$ cat src/rtl/transform_param_regs_pkg.sv
// Shared definitions for the transform parameter register block:
// register indices, reset defaults and the frame-load FSM state type.
package transform_param_regs_pkg;

  localparam int DATA_W    = 25;
  localparam int ADDR_W    = 7;
  localparam int NUM_REGS  = 11;
  localparam int MEM_DEPTH = NUM_REGS * 8;
  localparam int MATRIX_W  = 9 * DATA_W;

  localparam logic [3:0] IDX_WIDTH = 4'd0;
  localparam logic [3:0] IDX_DEPTH = 4'd1;
  localparam logic [3:0] IDX_T11   = 4'd2;
  localparam logic [3:0] IDX_T12   = 4'd3;
  localparam logic [3:0] IDX_T13   = 4'd4;
  localparam logic [3:0] IDX_T21   = 4'd5;
  localparam logic [3:0] IDX_T22   = 4'd6;
  localparam logic [3:0] IDX_T23   = 4'd7;
  localparam logic [3:0] IDX_T31   = 4'd8;
  localparam logic [3:0] IDX_T32   = 4'd9;
  localparam logic [3:0] IDX_T33   = 4'd10;

  localparam int DEF_IMG_WIDTH = 320;
  localparam int DEF_IMG_DEPTH = 240;
  localparam logic [DATA_W-1:0] DEF_HALF = 25'h000800;
  localparam logic [DATA_W-1:0] DEF_ONE  = 25'h001000;

  typedef enum logic [1:0] {IDLE, LOAD, WAIT, COMMIT} load_state_t;

  // Reset matrix: T11 = T22 = 0.5, T33 = 1.0, everything else zero.
  function automatic logic [MATRIX_W-1:0] default_matrix();
    logic [MATRIX_W-1:0] m;
    m = '0;
    m[0*DATA_W +: DATA_W] = DEF_HALF;
    m[4*DATA_W +: DATA_W] = DEF_HALF;
    m[8*DATA_W +: DATA_W] = DEF_ONE;
    return m;
  endfunction

endpackage

$ cat src/rtl/transform_param_regs_param_dpram.sv
// Simple dual-port shadow RAM: one write port, one synchronous read port.
// A read of a word written in the same cycle returns the previous contents.
module param_dpram #(
  parameter int DATA_W = 25,
  parameter int ADDR_W = 7,
  parameter int DEPTH  = 88
) (
  input  logic              clk,
  input  logic              we,
  input  logic [ADDR_W-1:0] wr_addr,
  input  logic [DATA_W-1:0] wr_data,
  input  logic [ADDR_W-1:0] rd_addr,
  output logic [DATA_W-1:0] rd_data
);

  localparam logic [ADDR_W-1:0] LAST_ADDR = ADDR_W'(DEPTH - 1);

  logic [DATA_W-1:0] mem [DEPTH];

  always_ff @(posedge clk) begin
    if (we && (wr_addr <= LAST_ADDR)) begin
      mem[wr_addr] <= wr_data;
    end
  end

  always_ff @(posedge clk) begin
    if (rd_addr <= LAST_ADDR) begin
      rd_data <= mem[rd_addr];
    end else begin
      rd_data <= '0;
    end
  end

endmodule

$ cat src/rtl/transform_param_regs.sv
// Double-buffered camera transform parameters: writes land in a shadow RAM,
// a frame start copies one mode/camera set into the active outputs atomically.
// Optional readback port enabled by defining PARAM_READBACK_EN.
module transform_param_regs
  import transform_param_regs_pkg::*;
#(
  parameter int CAM_LINE  = 9,
  parameter int CAM_PIXEL = 10
) (
  input  logic                 clk,
  input  logic                 i_reset,
  input  logic [ADDR_W-1:0]    i_addr,
  input  logic [DATA_W-1:0]    i_data,
  input  logic                 i_we,
  input  logic                 i_configured,
  input  logic [1:0]           i_mode,
  input  logic                 i_cam,
  input  logic                 i_frame_start,
  output logic [CAM_PIXEL-1:0] o_img_width,
  output logic [CAM_LINE-1:0]  o_img_depth,
  output logic [MATRIX_W-1:0]  o_matrix,
  output logic                 o_valid,
  output logic                 o_update,
  output logic                 o_addr_err
`ifdef PARAM_READBACK_EN
  ,
  input  logic [ADDR_W-1:0]    i_rd_addr,
  output logic [DATA_W-1:0]    o_rd_data
`endif
);

  load_state_t state_q, state_d;

  logic [3:0]        wr_idx;
  logic              wr_ok;
  logic [DATA_W-1:0] wr_word;
  logic [3:0]        load_cnt;
  logic [1:0]        mode_q;
  logic              cam_q;
  logic              rd_en;
  logic              rd_pend;
  logic [3:0]        rd_idx_q;
  logic              commit;
  logic [ADDR_W-1:0] load_addr;
  logic [DATA_W-1:0] load_word;
  logic [DATA_W-1:0] stage [NUM_REGS];

  assign wr_idx    = i_addr[6:3];
  assign wr_ok     = i_we && (wr_idx <= IDX_T33);
  assign load_addr = {load_cnt, mode_q, cam_q};

  // Size fields are stored already truncated so every reader sees zero upper bits.
  always_comb begin
    wr_word = i_data;
    if (wr_idx == IDX_WIDTH) begin
      wr_word = '0;
      wr_word[CAM_PIXEL-1:0] = i_data[CAM_PIXEL-1:0];
    end else if (wr_idx == IDX_DEPTH) begin
      wr_word = '0;
      wr_word[CAM_LINE-1:0] = i_data[CAM_LINE-1:0];
    end
  end

  param_dpram #(
    .DATA_W (DATA_W),
    .ADDR_W (ADDR_W),
    .DEPTH  (MEM_DEPTH)
  ) u_load_ram (
    .clk     (clk),
    .we      (wr_ok),
    .wr_addr (i_addr),
    .wr_data (wr_word),
    .rd_addr (load_addr),
    .rd_data (load_word)
  );

  always_ff @(posedge clk) begin
    if (i_reset) begin
      o_addr_err <= 1'b0;
    end else if (i_we && (wr_idx > IDX_T33)) begin
      o_addr_err <= 1'b1;
    end
  end

  always_comb begin
    state_d = state_q;
    rd_en   = 1'b0;
    commit  = 1'b0;
    case (state_q)
      IDLE:    if (i_frame_start && i_configured) state_d = LOAD;
      LOAD: begin
        rd_en = 1'b1;
        if (load_cnt == IDX_T33) state_d = WAIT;
      end
      WAIT:    state_d = COMMIT;
      COMMIT: begin
        commit  = 1'b1;
        state_d = IDLE;
      end
      default: state_d = IDLE;
    endcase
  end

  always_ff @(posedge clk) begin
    if (i_reset) begin
      state_q  <= IDLE;
      load_cnt <= '0;
      mode_q   <= '0;
      cam_q    <= 1'b0;
      rd_pend  <= 1'b0;
      rd_idx_q <= '0;
    end else begin
      state_q  <= state_d;
      rd_pend  <= rd_en;
      rd_idx_q <= load_cnt;
      if (state_q == IDLE && state_d == LOAD) begin
        load_cnt <= '0;
        mode_q   <= i_mode;
        cam_q    <= i_cam;
      end else if (rd_en) begin
        load_cnt <= load_cnt + 4'd1;
      end
    end
  end

  // Each word lands in staging the cycle after its RAM read returns.
  always_ff @(posedge clk) begin
    if (rd_pend) begin
      stage[rd_idx_q] <= load_word;
    end
  end

  always_ff @(posedge clk) begin
    if (i_reset) begin
      o_img_width <= CAM_PIXEL'(DEF_IMG_WIDTH);
      o_img_depth <= CAM_LINE'(DEF_IMG_DEPTH);
      o_matrix    <= default_matrix();
      o_valid     <= 1'b0;
      o_update    <= 1'b0;
    end else begin
      o_update <= commit;
      if (commit) begin
        o_img_width <= stage[IDX_WIDTH][CAM_PIXEL-1:0];
        o_img_depth <= stage[IDX_DEPTH][CAM_LINE-1:0];
        for (int r = 0; r < 9; r++) begin
          o_matrix[r*DATA_W +: DATA_W] <= stage[r + 2];
        end
        o_valid <= 1'b1;
      end
    end
  end

`ifdef PARAM_READBACK_EN
  // A mirror RAM keeps readback fully independent of frame loads.
  logic [DATA_W-1:0] rb_word;
  logic              rb_live;

  param_dpram #(
    .DATA_W (DATA_W),
    .ADDR_W (ADDR_W),
    .DEPTH  (MEM_DEPTH)
  ) u_rb_ram (
    .clk     (clk),
    .we      (wr_ok),
    .wr_addr (i_addr),
    .wr_data (wr_word),
    .rd_addr (i_rd_addr),
    .rd_data (rb_word)
  );

  always_ff @(posedge clk) begin
    if (i_reset) begin
      rb_live <= 1'b0;
    end else begin
      rb_live <= 1'b1;
    end
  end

  assign o_rd_data = rb_live ? rb_word : '0;
`endif

endmodule

$ cat config.mk
export PLATFORM = asap7
export DESIGN_NAME = transform_param_regs
export DESIGN_NICKNAME = d
export VERILOG_FILES = /design/src/rtl/transform_param_regs_pkg.sv /design/src/rtl/transform_param_regs_param_dpram.sv /design/src/rtl/transform_param_regs.sv
export SDC_FILE = /design/constraint.sdc
export NUM_CORES = 2
export LEC_CHECK = 0
export BUFFER_PORTS_ARGS = -buffer_cell BUFx2_ASAP7_75t_R
export CAP_MARGIN = 15
export CORE_UTILIZATION = 56
export CORNER = TC
export CTS_CLUSTER_SIZE = 20
export DETAILED_ROUTE_END_ITERATION = 16
export PLACE_DENSITY = 0.75
export SKIP_LAST_GASP = 1
export SYNTH_ARGS = -nofsm -noshare
export SYNTH_HDL_FRONTEND = slang
export SYNTH_SLANG_ARGS = --single-unit
$ cat constraint.sdc
# times in ps, capacitances in fF
create_clock -name clk -period 300 [get_ports clk]
set_clock_uncertainty 15 [all_clocks]
set_input_delay 60 -clock clk [delete_from_list [all_inputs] [get_ports clk]]
set_output_delay 60 -clock clk [all_outputs]
set_load 2 [all_outputs]
## After elaboration in Yosys (flattened, before gate mapping)

Memory sizes are Yosys's and may differ from the RTL's. A register that Yosys moved wholly into a read port is not among the register bits.
Index checks and enable logic that the tools add are counted.

- Multiplexer cells: 11
- Divide/modulo/power cells: 0
- Shift operators: 0
- Equal/unequal tests: 6
- Bitwise gates (word level): 0
- $mul: 0
- Reductions and logical operators: 9
- $add $sub $neg: 1
- Order comparisons: 4

Operators by type and width:

| cell | count |
|---|---|
| two-way mux 25 bit | 2 |
| <= comparator 7 bit (second input constant) | 2 |
| one-hot mux 2 bit (4 select lines) | 1 |
| two-way mux 1 bit | 6 |
| logical AND 1 bit | 5 |
| adder 4 x 1 -> 4 bit (second input constant) | 1 |
| == test 2 x 1 -> 1 bit (second input constant) | 2 |
| == test 2 bit (second input constant) | 2 |
| == test 4 x 1 -> 1 bit (second input constant) | 1 |
| == test 4 bit (second input constant) | 1 |
| > comparator 4 bit (second input constant) | 1 |
| <= comparator 4 bit (second input constant) | 1 |
| zero test 4 bit | 1 |
| two-way mux 2 bit | 2 |
| zero test 2 bit | 1 |
| OR reduction 2 bit | 1 |
| zero test 1 bit | 1 |

- Output and inout port bits: 247
- Input bits: 40
- Memory bits (read-only): 0
- Word-level logic and storage cells: 42
- Bits in latches: 0
- Memories: 2
- Register bits after elaboration: 17
- RAM bits: 2475

Memory list:

| name | depth | width | read ports | clocked after Yosys merged registers in | wr ports | line | text |
|---|---|---|---|---|---|---|---|
| u_load_ram.mem | 88 | 25 | 1 | 1 | 1 | transform_param_regs_param_dpram.sv:18 | `logic [DATA_W-1:0] mem [DEPTH];` |
| stage | 11 | 25 | 11 | 11 | 1 | transform_param_regs.sv:46 | `logic [DATA_W-1:0] stage [NUM_REGS];` |

## Logic depth before layout (Yosys ltp)

- Depth in word-level cells: 6
- Gate-level depth with buffers: 11
- Mapped depth without buffers: 7

## Modules after synthesis

A second synthesis with hierarchy kept.

- Cells, all modules: 13791
- Area, all modules: 1759.660 sq um

By module, submodules not included:

| module | instances | cells each | area each (sq um) | seq. area each (sq um) |
|---|---|---|---|---|
| param_dpram | 1 | 11799 | 1483.005 | 648.810 |
| transform_param_regs | 1 | 1992 | 276.656 | 147.258 |

## Worst setup path after synthesis

OpenSTA, ideal clock, no wires.

- Path kind: register to register
- Start point: register cam_q
- End point: register u_load_ram.rd_data[19], read port of u_load_ram.mem
- Data required time: 263.4 ps
- Path slack: -43.4 ps
- Buffers on the path: 4
- Cell stages (with the launch flop): 12
- Data arrival time: 306.8 ps
- Clock period less this slack: 343.4 ps
- Cells stage by stage: DFFHQNx1 BUFx6f BUFx3 BUFx2 BUFx3 AND2x2 AO21x1 AO22x1 OR3x1 AOI21x1 OAI21x1 OAI22x1

- Longest elaborated chain between the ends: 2

RTL lines:

| what | line | text |
|---|---|---|
| from (decl) | transform_param_regs.sv:39 | `logic cam_q;` |
| from (signal assigned) | transform_param_regs.sv:119 | `cam_q <= i_cam;` |
| <= comparator 7 bit | transform_param_regs_param_dpram.sv:27 | `if (rd_addr <= LAST_ADDR) begin` |
| zero test 1 bit (no line) | -- |  |
| to (decl) | transform_param_regs_param_dpram.sv:13 | `output logic [DATA_W-1:0] rd_data` |

Several ways; a longest one is shown, not always the timed one.
A chain may end at the register's enable or synchronous reset.

## Final worst setup path

- Start point: register mode_q[1]
- End point: register u_load_ram.rd_data[22], read port of u_load_ram.mem

- Longest elaborated chain between the ends: 2

RTL lines:

| what | line | text |
|---|---|---|
| from (decl) | transform_param_regs.sv:38 | `logic [1:0] mode_q;` |
| from (signal assigned) | transform_param_regs.sv:118 | `mode_q <= i_mode;` |
| <= comparator 7 bit | transform_param_regs_param_dpram.sv:27 |  |
| zero test 1 bit (no line) | -- |  |

Several ways; a longest one is shown, not always the timed one.

==> summary.txt <==
Synthesis
  – Top-count cell post-synth: DFFHQNx1
  – FF+latch count, synth: 2,730
  – Yosys cell types: 37
  – Yosys top cell by area: DFFHQNx1
  – Mapped Nets: 13,194
  – Cells after synthesis: 13,154
  – Primary FF master, synth: DFFHQNx1
  – Seq/Total Area, Yosys: 46.5%
  – Synthesized cell area: 0.00171 mm^2
  – FFs w/ async S/R, synth: 0%
  – Top cells by count, synth: DFFHQNx1, AO21x1, NOR2x1
  – Yosys warning count: 1
  – Top cell type's share of synthesized area: 46.5%
  – Syn Area/Cell: 0.130 um^2
  – Ranking of synthesized cells by area: DFFHQNx1, AO21x1, NOR2x1

Route
  – Drt pass-1 iters: 6
  – Vias per cell: 8.42
  – Avg WL per Cell: 3.10 um
  – Vias post-DR: 120,939
  – DRC errors left: 0
  – Drt total wl: 44,500 um
  – Final antenna-violating net count: 0
  – DRT iter0 DRCs: 3,122

Clocking
  – Max Root-Sink Buffers: 4
  – TritonCTS clock tree: done
  – Clock insertion delay at the later pin of the skew report: 127 ps
  – Htree depth: 4
  – CTS Buf Count: 160
  – Root buf cell: BUFx16f
  – Sink Count: 2,730
  – Worst-path clk slew: 16 ps

Global routing
  – Overflow after GRT: 0
  – Largest net degree at the start of global routing: 109
  – First-pass GRT wire length: 63,100 um
  – Number of global-route vias before repair: 104,428
  – Total Routing Usage GR: 15.4%

Critical path
  – FF-to-FF setup slack: -133 ps
  – Worst EP required: 399 ps
  – R2R cell count: 11
  – Crit Path Class: flip-flop to flip-flop
  – Crit. End Element: flip-flop
  – CP max FO: 31
  – Reg2reg start: mode_q[1]
  – Critical Path Source Type: flip-flop
  – Worst r2r dst: u_load_ram.rd_data[22]
  – Critical Path AT: 532 ps

Timing
  – Final Hold Vio Count: 0
  – Tightest Pin Transition: 207 ps
  – Rel. slew slack: 35.3%
  – Post-route clock period utilization: 144%
  – Pins Over Slew Limit: 0
  – Hold slack: 18.7 ps
  – TNS Setup: -2958 ps
  – Fmax: 2310 MHz
  – Crit path time final: 433 ps
  – Setup violators final: 26
  – RSZ-0062 raised after global routing: true
  – Worst setup margin: -133 ps

Min path
  – Hold_sp: i_data[18]
  – Hold WC Path Type: input pin to flip-flop
  – Hold path depth: 4
  – Hold Path Sink: u_load_ram.mem[42][18]

Floorplan
  – IO Count: 287
  – Die span in y: 57.3 um
  – CORE AREA: 0.00304 mm^2
  – Initial Util: 56.3%
  – Total number of placement rows: 204
  – Die area: 0.00328 mm^2
  – Die width: 57.3 um

Placement
  – GP Congestion: 0.617
  – Port Buffer Count: 286
  – Placed insts: 13,793
  – Post-DP Area: 0.00178 mm^2
  – DP HPWL: 30,200 um

Layout
  – Cell Count, Final, Fillers Out: 14,365
  – Post-Route Utilization: 62.6%
  – Share of cells above drive strength 1: 27.5%
  – Fillers: 13,968
  – Fin nets: 13,737
  – Syn-to-layout area delta: 11.2%
  – Layout Cell Area excl Fill: 0.00190 mm^2
  – Diodes inserted: 0

Power
  – Pleak: 1940 nW
  – PwrDens: 14,600 mW/mm^2
  – VDD IR max: 9.04 mV

Job
  – Max Cap Viol: 0

Outcome
  – Status: finished with violations
  – Failing checks: negative setup slack
placed cells by master (no fill, tap or decap), types with 8 or more instances in the layout:
master	n
AO33x2	20
OAI21x1	95
AND2x2	741
INVx2	99
BUFx16f	25
OR2x2	107
AO21x1	2649
BUFx24	154
NAND2x1	799
AO32x1	24
BUFx3	892
BUFx4f	22
OA33x2	8
AOI211x1	9
OR3x1	187
BUFx2	144
DFFHQNx1	2724
BUFx12f	40
BUFx10	48
AO221x1	109
OR4x1	20
AND2x4	18
INVx1	557
BUFx6f	486
NOR2x1	2155
OA21x2	193
OA211x2	716
AO21x2	12
AO22x1	101
AOI21x1	240
AND3x1	279
logic make-up (layout without fill, tap and decap cells):
logic type	count (synthesis)	after routing	synth area share (%)
AO/OA/AOI/OAI	4194	4194	24.3
XOR/XNOR	2	2	0.0187
buffers and inverters	1898	2495	7.06
AND/OR/NAND/NOR	4330	4330	22.2
flip-flops	2730	2730	46.5
metal layers:
layer	vias up	GRT usage, %	routed length, um
M5	28	2.41	1060
M2	66299	36.4	15000
M7	-	0.0637	37
M3	9360	31.2	21300
M6	10	0	29
M1	44624	-	-
M4	618	4.92	7130
repair_timing:
| action | in CTS | in global routing |
|---|---|---|
| pin swaps | 12 | 79 |
| setup endpoints to repair | 273 | 199 |
| endpoints found under the hold margin | 696 | 0 |
| cloned | 5 | 15 |
| resized for setup | 389 | 206 |
| hold buffers | 72 | 0 |
| setup buffers | 167 | 98 |
worst max path at each step:
stage | startpoint | end | slack, ps | cells past startpoint
final | mode_q[1] | u_load_ram.rd_data[22] | -133 | 11
after global routing | mode_q[1] | u_load_ram.rd_data[22] | -130 | 11
after CTS | cam_q | u_load_ram.rd_data[2] | -117 | 10
after detailed placement | cam_q | u_load_ram.rd_data[14] | -140 | 11
after global placement | cam_q | u_load_ram.rd_data[14] | -132 | 11
after floorplan | cam_q | u_load_ram.rd_data[19] | -34 | 10
flip-flops by register name (all words and copies together) (netlist names):
signal              flops
cam_q                   1
load_cnt                4
mode_q                  2
o_addr_err              1
o_img_depth             9
o_img_width            10
o_matrix              225
o_update                1
o_valid                 1
rd_idx_q                4
rd_pend                 1
stage                 244
state_q                 2
u_load_ram.mem       2200
u_load_ram.rd_data     25
metrics by stage:
step                      total power [W]  setup slack, ps
after floorplan                    0.0178            -33.7
after global placement             0.0186             -132
after detailed placement           0.0187             -140
after CTS                          0.0277             -117
after global routing               0.0283             -130
final                              0.0278             -133
worst max-delay path, stage by stage (launching register included):
cell,delay [ps]
DFFHQNx3,72
BUFx3,26
BUFx6f,18
BUFx3,19
NOR2x1,13
BUFx6f,26
BUFx12f,31
AO22x1,33
OR3x1,22
AOI21x1,24
OR5x1,53
AO32x1,33
layout make-up:
cell class / instances / area, um^2 / share of cell area [%]
Inverter: 660 / 30.7 / 1.61
Clock inverter: 12 / 3.18 / 0.167
Timing Repair Buffer: 1618 / 186 / 9.77
Multi-Input combinational cell: 8526 / 797 / 41.9
Clock buffer: 204 / 72.9 / 3.83
Tap cell: 614 / 17.9 / 0.940
Sequential cell: 2730 / 796 / 41.8
Timing Repair inverter: 1 / 0.117 / 0.00613
power by group:
part	switching [W]	internal, W	leakage (nW)
Clock	0.00377	0.00548	120
Combinational	0.00205	0.00271	1220
Sequential	0.000998	0.0128	601
No activity file was read; power rests on OpenSTA's default activity.
